File: config.mk
export PLATFORM = asap7
export DESIGN_NAME = framestore_arbiter
export DESIGN_NICKNAME = d
export VERILOG_FILES = /design/src/rtl/framestore_arbiter.sv
export SDC_FILE = /design/constraint.sdc
export NUM_CORES = 1
export LEC_CHECK = 0
export BUFFER_PORTS_ARGS = -buffer_cell BUFx2_ASAP7_75t_R
export CAP_MARGIN = 30
export CORE_AREA = 1 1 13 13.2
export CORNER = BC
export DETAILED_ROUTE_END_ITERATION = 16
export DIE_AREA = 0 0 14 14.2
export GPL_TIMING_DRIVEN = 0
export PLACE_DENSITY = 0.81
export SYNTH_ARGS = -nofsm -noshare
export SYNTH_HDL_FRONTEND = slang
export SYNTH_SLANG_ARGS = --single-unit
File: constraint.sdc
# times in ps, capacitances in fF
create_clock -name clk -period 207 [get_ports clk]
set_input_delay 41.4 -clock clk [delete_from_list [all_inputs] [get_ports clk]]
set_output_delay 41.4 -clock clk [all_outputs]
set_load 1 [all_outputs]
File: src/rtl/framestore_arbiter.sv
// Three-port arbiter for the framestore word port: registered grant, one
// transaction in flight, memory ack steered back to the granted requester.
package framestore_arbiter_pkg;
  localparam int NUM_PORTS = 3;
  localparam int ADDR_W    = 18;
  localparam int DATA_W    = 32;
  localparam int BE_W      = 4;

  typedef struct packed {
    logic [ADDR_W-1:0] address;
    logic [BE_W-1:0]   nbyte;
    logic              rnw;
    logic [DATA_W-1:0] w_data;
  } fs_req_t;

  localparam fs_req_t FS_REQ_RST = '{address: '0, nbyte: '1, rnw: 1'b1, w_data: '0};
endpackage

// One requester slot: bundles its parameters and decodes its own ack.
module framestore_arbiter_port
  import framestore_arbiter_pkg::*;
#(
  parameter logic [1:0] IDX = 2'd0
) (
  input  logic              req,
  input  logic [ADDR_W-1:0] address,
  input  logic [BE_W-1:0]   nbyte,
  input  logic              rnw,
  input  logic [DATA_W-1:0] w_data,
  input  logic              mem_ack,
  input  logic              busy,
  input  logic [1:0]        grant,
  output logic              valid,
  output fs_req_t           pkt,
  output logic              ack
);
  assign valid = req;
  assign pkt   = '{address: address, nbyte: nbyte, rnw: rnw, w_data: w_data};
  // Memory ack only counts while a transaction is actually outstanding.
  assign ack   = mem_ack & busy & (grant == IDX);
endmodule

module framestore_arbiter
  import framestore_arbiter_pkg::*;
#(
  parameter int FIXED_PRI = 0
) (
  input  logic              clk,
  input  logic              rst_n,

  input  logic              p0_req,
  output logic              p0_ack,
  input  logic [ADDR_W-1:0] p0_address,
  input  logic [BE_W-1:0]   p0_nbyte,
  input  logic              p0_rnw,
  input  logic [DATA_W-1:0] p0_w_data,
  output logic [DATA_W-1:0] p0_r_data,

  input  logic              p1_req,
  output logic              p1_ack,
  input  logic [ADDR_W-1:0] p1_address,
  input  logic [BE_W-1:0]   p1_nbyte,
  input  logic              p1_rnw,
  input  logic [DATA_W-1:0] p1_w_data,
  output logic [DATA_W-1:0] p1_r_data,

  input  logic              p2_req,
  output logic              p2_ack,
  input  logic [ADDR_W-1:0] p2_address,
  input  logic [BE_W-1:0]   p2_nbyte,
  input  logic              p2_rnw,
  input  logic [DATA_W-1:0] p2_w_data,
  output logic [DATA_W-1:0] p2_r_data,

  output logic              mem_req,
  input  logic              mem_ack,
  output logic [ADDR_W-1:0] mem_address,
  output logic [BE_W-1:0]   mem_nbyte,
  output logic              mem_rnw,
  output logic [DATA_W-1:0] mem_w_data,
  input  logic [DATA_W-1:0] mem_r_data,

  output logic [1:0]        grant
);
  typedef enum logic [1:0] {IDLE, BUSY, DATA} state_t;

  state_t  state;
  fs_req_t mem_q;
  logic [1:0] rr_ptr;

  logic [NUM_PORTS-1:0]              req_vec;
  logic [NUM_PORTS-1:0]              ack_vec;
  fs_req_t [NUM_PORTS-1:0]           pkt;
  logic [NUM_PORTS-1:0]              p_req_a, p_rnw_a;
  logic [NUM_PORTS-1:0][ADDR_W-1:0]  p_addr_a;
  logic [NUM_PORTS-1:0][BE_W-1:0]    p_nbyte_a;
  logic [NUM_PORTS-1:0][DATA_W-1:0]  p_wdata_a;

  assign p_req_a   = {p2_req, p1_req, p0_req};
  assign p_rnw_a   = {p2_rnw, p1_rnw, p0_rnw};
  assign p_addr_a  = {p2_address, p1_address, p0_address};
  assign p_nbyte_a = {p2_nbyte, p1_nbyte, p0_nbyte};
  assign p_wdata_a = {p2_w_data, p1_w_data, p0_w_data};

  for (genvar n = 0; n < NUM_PORTS; n++) begin : g_port
    framestore_arbiter_port #(.IDX(2'(n))) u_port (
      .req     (p_req_a[n]),
      .address (p_addr_a[n]),
      .nbyte   (p_nbyte_a[n]),
      .rnw     (p_rnw_a[n]),
      .w_data  (p_wdata_a[n]),
      .mem_ack (mem_ack),
      .busy    (state == BUSY),
      .grant   (grant),
      .valid   (req_vec[n]),
      .pkt     (pkt[n]),
      .ack     (ack_vec[n])
    );
  end

  assign p0_ack = ack_vec[0];
  assign p1_ack = ack_vec[1];
  assign p2_ack = ack_vec[2];

  assign p0_r_data = mem_r_data;
  assign p1_r_data = mem_r_data;
  assign p2_r_data = mem_r_data;

  assign mem_address = mem_q.address;
  assign mem_nbyte   = mem_q.nbyte;
  assign mem_rnw     = mem_q.rnw;
  assign mem_w_data  = mem_q.w_data;

  function automatic logic [1:0] wrap_inc(input logic [1:0] x);
    return (x == 2'd2) ? 2'd0 : x + 2'd1;
  endfunction

  // Fixed priority is the round-robin search with its start pinned at port 0.
  logic [1:0] win, cand;
  logic       found;
  always_comb begin
    win   = 2'd0;
    found = 1'b0;
    cand  = (FIXED_PRI != 0) ? 2'd0 : wrap_inc(rr_ptr);
    for (int i = 0; i < NUM_PORTS; i++) begin
      if (!found && req_vec[cand]) begin
        win   = cand;
        found = 1'b1;
      end
      cand = wrap_inc(cand);
    end
  end

  always_ff @(posedge clk or negedge rst_n) begin
    if (!rst_n) begin
      state   <= IDLE;
      mem_req <= 1'b0;
      mem_q   <= FS_REQ_RST;
      grant   <= 2'd0;
      rr_ptr  <= 2'd2;
    end else begin
      case (state)
        BUSY: begin
          if (mem_ack) begin
            mem_req <= 1'b0;
            state   <= DATA;
          end
        end
        default: begin
          // New grants only from IDLE/DATA, so a req still high on its ack edge is never re-taken.
          if (found) begin
            mem_q   <= pkt[win];
            grant   <= win;
            rr_ptr  <= win;
            mem_req <= 1'b1;
            state   <= BUSY;
          end else begin
            state   <= IDLE;
          end
        end
      endcase
    end
  end
endmodule
# Word level (Yosys, flattened, before mapping)
# Index checks and enable logic that the tools add are counted.
# word_totals
mem_count	0
input_bits	203
romBits	0
latch_bits	0
output_inout_bits	157
wordCells	58
ram_bits	0
regBits	62
# classes
shift	0
n_bitwise	5
n_div	0
reduce_logical	8
n_eq_ne	7
magnitude_cmp	4
mul	0
mux	23
add_sub_neg	3
# ops
cell	n
55-bit binary-select mux with 2-bit select	1
55-bit two-way mux	1
2-bit two-way mux	8
2-bit by 3-bit less-than comparator with 1-bit output (second input constant)	4
1-bit two-way mux	10
2-bit equality test (second input constant)	4
2-bit by 1-bit adder with 2-bit output (second input constant)	3
1-bit binary-select mux with 2-bit select	3
1-bit AND	4
2-bit by 1-bit equality test with 1-bit output (second input constant)	2
2-bit AND reduction	2
1-bit logical AND	2
1-bit logical NOT	2
2-bit logical NOT	1
2-bit inequality test (second input constant)	1
2-bit nonzero test	1
1-bit inverter	1

# Logic depth before layout (Yosys ltp)
# logic_depth
ltp_word	13
depth_mapped	6
mapped_depth_nobuf	4

# By module
# From an unflattened synthesis, not the netlist that was laid out.
# hier_totals
hier_cells	620
hier_area_um2	71.821
# by_module_without_submodules
mod	instances	seq_area_each_um2	cells_per_inst	area_per_inst_um2
framestore_arbiter	1	23.124	445	59.049
framestore_arbiter_port (g_port[1].u_port ...)	2	0.000	58	4.243
framestore_arbiter_port (g_port[0].u_port)	1	0.000	59	4.287

# Least setup slack after synthesis
# Ideal clock, no wire load.
# synth_timing
path_kind	reg-to-reg
startpoint	reg, netlist name grant[0]
endpoint	reg mem_q (netlist bit mem_address[10])
path_stages_with_launch	7
period_less_slack_ps	181.2
setup_ps	5.9
required_time_ps	201.1
path_buffers	2
arrival_time_ps	175.2
slack_ps	25.8
path_cell_list	DFFASRHQNx1 > AND2x2 > BUFx3 > BUFx2 > OA211x2 > AO21x1 > AO222x2
# synth_lines
element	line_no	source
end signal, assigned	172	mem_q <= pkt[win];
end, declared	88	fs_req_t mem_q;

# Final worst setup path
# layout_timing
startpoint	reg state[0]
endpoint	out p0_ack
# layout_via
elab_chain_len	3
# layout_rtl
element	line_no	source
start, declared	87	state_t state;
start signal, assigned	156	state <= IDLE;
start signal, assigned	166	state <= DATA;
start signal, assigned	176	state <= BUSY;
2-bit by 1-bit equality test with 1-bit output	113	.busy (state == BUSY),
1-bit AND (2 in a row)	40	assign ack = mem_ack & busy & (grant == IDX);
end, declared	52	output logic p0_ack,
# No other way between the ends.

==> impl_metrics.toml <==
[worst_setup_path]
r2r_start = "grant[0]$_DFFE_PN0P_"
path_depth = 4
cp_max_fo = 6
path_class = "reg -> out"
path_cells = "INVx1, AND3x4, AND3x1, BUFx2"
r2r_cells = 6
path_delay_family = "flip-flops"
critPathArrivalTime_ps = 160
r2r_slack_ps = 8
slowest_stage = "DFFASRHQNx1"
crit-reg2reg-capture = "mem_w_data[25]$_DFFE_PN0P_"
critPathBufInv = 2
cp_slowest_stage_delay_ps = 44
critPathRequiredTime_ps = 166
worstSetupEndpointType = "output pin"
start_kind = "flip-flop"

[hold_path]
hold_path.class = "in -> reg"
holdPathStages = 2
hp-start = "p2_address[4]"
hold_end = "mem_address[4]$_DFFE_PN0P_"

[pwr]
ir_drop_mv = 5.92
power.leakage_nw = 43.6
power.switching_mw = 0.758
p_int_mw = 1.56
powerDensity_nw_per_um2 = 25500
seqPwrFrac_pct = 31.5
pwr-share-clk_pct = 15.6
comb_power_share_pct = 52.9
p_total_mw = 2.32
p_sw_share_pct = 32.7

[global_routing]
grt_max_degree = 62
grtUsageTotal_pct = 11.6
grt_pass1_wl_um = 2890
overflow = 0
grt_pass1_vias = 5937

[yosys]
seq_area_frac_synth_pct = 39.2
syn_avg_cell_area_um2 = 0.132
ys_types = 16
syn_inst = 447
ys_warn_count = 1
synth-seq-cells = 61
netlist_area_um2 = 59.0

[routing]
wl_per_cell_um = 2.08
m3_length_um = 788
ant_nets = 0
dr_wl_m4_um = 308
dr.pass1.iters = 5
finalWirelength_um = 1960
drt_first_iter_violations = 180
wl_m2_um = 606
vias_per_cell = 6.55
num_vias = 6173
drc = 0

[finish]
multi_input_area_um2 = 23.0
design_area_um2 = 90.7
post-route-util_pct = 64.0
layout.nets = 1053
syn_to_final_growth_pct = 53.7
antenna_cells = 0
final_common_cell = "BUFx2"
drive_gt1_share_pct = 70.3
num-fill-cells = 767
regArea_um2 = 23.1
most-common-layout-cells = "BUFx2, INVx1, DFFASRHQNx1, TIEHIx1, AO21x1"

[cts]
cts.sinks = 61
root_buffer = "BUFx4"
numCtsBuffers = 9
clk_pin_slew_worst_paths_ps = 15
max-clock-path-buffers = 2
htreeDepth = 3
cts_tree = "built"
insertion_delay_ps = 45

[outcome]
status = "finished, final reports clean"

[timing]
worstMarginPinSlew_ps = 124
maxSlewHeadroom_pct = 61.2
final-setup-viol-count = 0
finalCriticalPeriod_ps = 201
slew_violations = 0
setup_ws_ps = 5.66
clock_skew_ps = 2.25
hold_violations = 0
max_freq_mhz = 4970
final.period_utilization_pct = 97.3

[floorplanning]
pin_count = 360
start_util_pct = 41.6
fp.dieW_um = 14
core_area_um2 = 142
dieArea_um2 = 199
num_rows = 44
die_h_um = 14.2

[placed_design]
postPlaceCellArea_um2 = 88.0
io_buffers = 327
dp_hpwl_um = 1590
gp_congestion = 0.577
dpl_worst_slack_ps = -8.38

[job]
drv_cap = 0
==> flip-flops by register name, indices dropped and copies added, names as in the netlist <==
signal,flops
mem_w_data,32
mem_address,18
mem_nbyte,4
grant,2
state,2
mem_req,1
mem_rnw,1
rr_ptr,1
==> kinds of logic (layout without fill, tap and decap cells) <==
family / Yosys count / count (layout) / share of synthesized area [%]
other: 1 / 61 / 0.0741
buffers and inverters: 200 / 547 / 22.0
AOI/OAI and AO/OA: 176 / 176 / 37.4
DFF: 61 / 61 / 39.2
and+or+nand+nor: 9 / 9 / 1.33
==> worst register-to-register path: stages (launching register included) <==
cell	delay [ps]
DFFASRHQNx1	52
AND2x2	24
BUFx3	20
BUFx2	27
OA211x2	25
AO21x1	16
AO222x2	30
==> power groups by stage <==
stage | sequential (mW) | combinational, mW | clock, mW
6_report | 0.729 | 1.23 | 0.362
3_5_place_dp | 0.741 | 1.21 | 0
2_1_floorplan | 0.734 | 0.798 | 0
5_1_grt | 0.737 | 1.28 | 0.384
4_1_cts | 0.730 | 1.22 | 0.367
3_3_place_gp | 0.739 | 1.21 | 0
==> synth_stat cells <==
master,n,share of area (%)
AND2x2,2,0.30
AND3x1,4,0.59
AO21x1,58,8.6
AO222x2,55,16
AOI21x1,4,0.79
BUFx2,130,16
BUFx3,8,1.2
BUFx4f,1,0.20
DFFASRHQNx1,61,39
INVx1,61,4.5
NOR2x1,2,0.30
OA211x2,56,11
OAI21x1,2,0.40
OAI22x1,1,0.25
OR3x1,1,0.15
TIEHIx1,1,0.074
==> worst max-delay path by stage <==
stage	start	end	slack [ps]
6_report	state[0]$_DFFE_PN0P_	p0_ack	6
3_5_place_dp	p1_req	mem_address[3]$_DFFE_PN0P_	-8
5_1_grt	state[0]$_DFFE_PN0P_	p0_ack	-1
2_1_floorplan	grant[0]$_DFFE_PN0P_	mem_address[10]$_DFFE_PN0P_	26
4_1_cts	state[0]$_DFFE_PN0P_	p1_ack	4
3_3_place_gp	p1_req	mem_address[3]$_DFFE_PN0P_	-9
==> per-stage QoR <==
step / hold WS [ps] / std cells / setup TNS [ps]
6_report: 10.2 / 942 / 0
3_3_place_gp: 39.3 / 922 / -154
5_1_grt: 6.34 / 942 / -2.96
4_1_cts: 8.51 / 938 / 0
2_1_floorplan: 15.6 / 507 / 0
3_5_place_dp: 39.5 / 922 / -140
==> layer usage <==
layer / track usage [%] / share of wire, % / vias up
M4: 5.87 / 16 / 243
M1: - / - / 2290
M6: 0 / 0 / 0
M5: 9.17 / 13 / 0
M3: 19.5 / 40 / 614
M2: 23.9 / 31 / 3026
M7: 0 / 0 / -
==> repair_timing <==
item / in CTS / in global routing
hold endpoints to repair: 0 / 0
resized for setup: 2 / 2
pin swaps: 0 / 1
endpoints found under the setup margin: 3 / 12
hold buffers: 0 / 0
setup buffers: 2 / 3
==> layout make-up <==
type                            count  area share (%)
Timing Repair Buffer              333            27.2
Sequential cell                    61            25.5
Multi-Input combinational cell    185            25.3
Buffer                            138            11.3
Inverter                           61            2.94
Tie cell                           61            2.94
Tap cell                           88            2.83
Clock buffer                       15            1.96
Power figures use the tool's default switching activity.
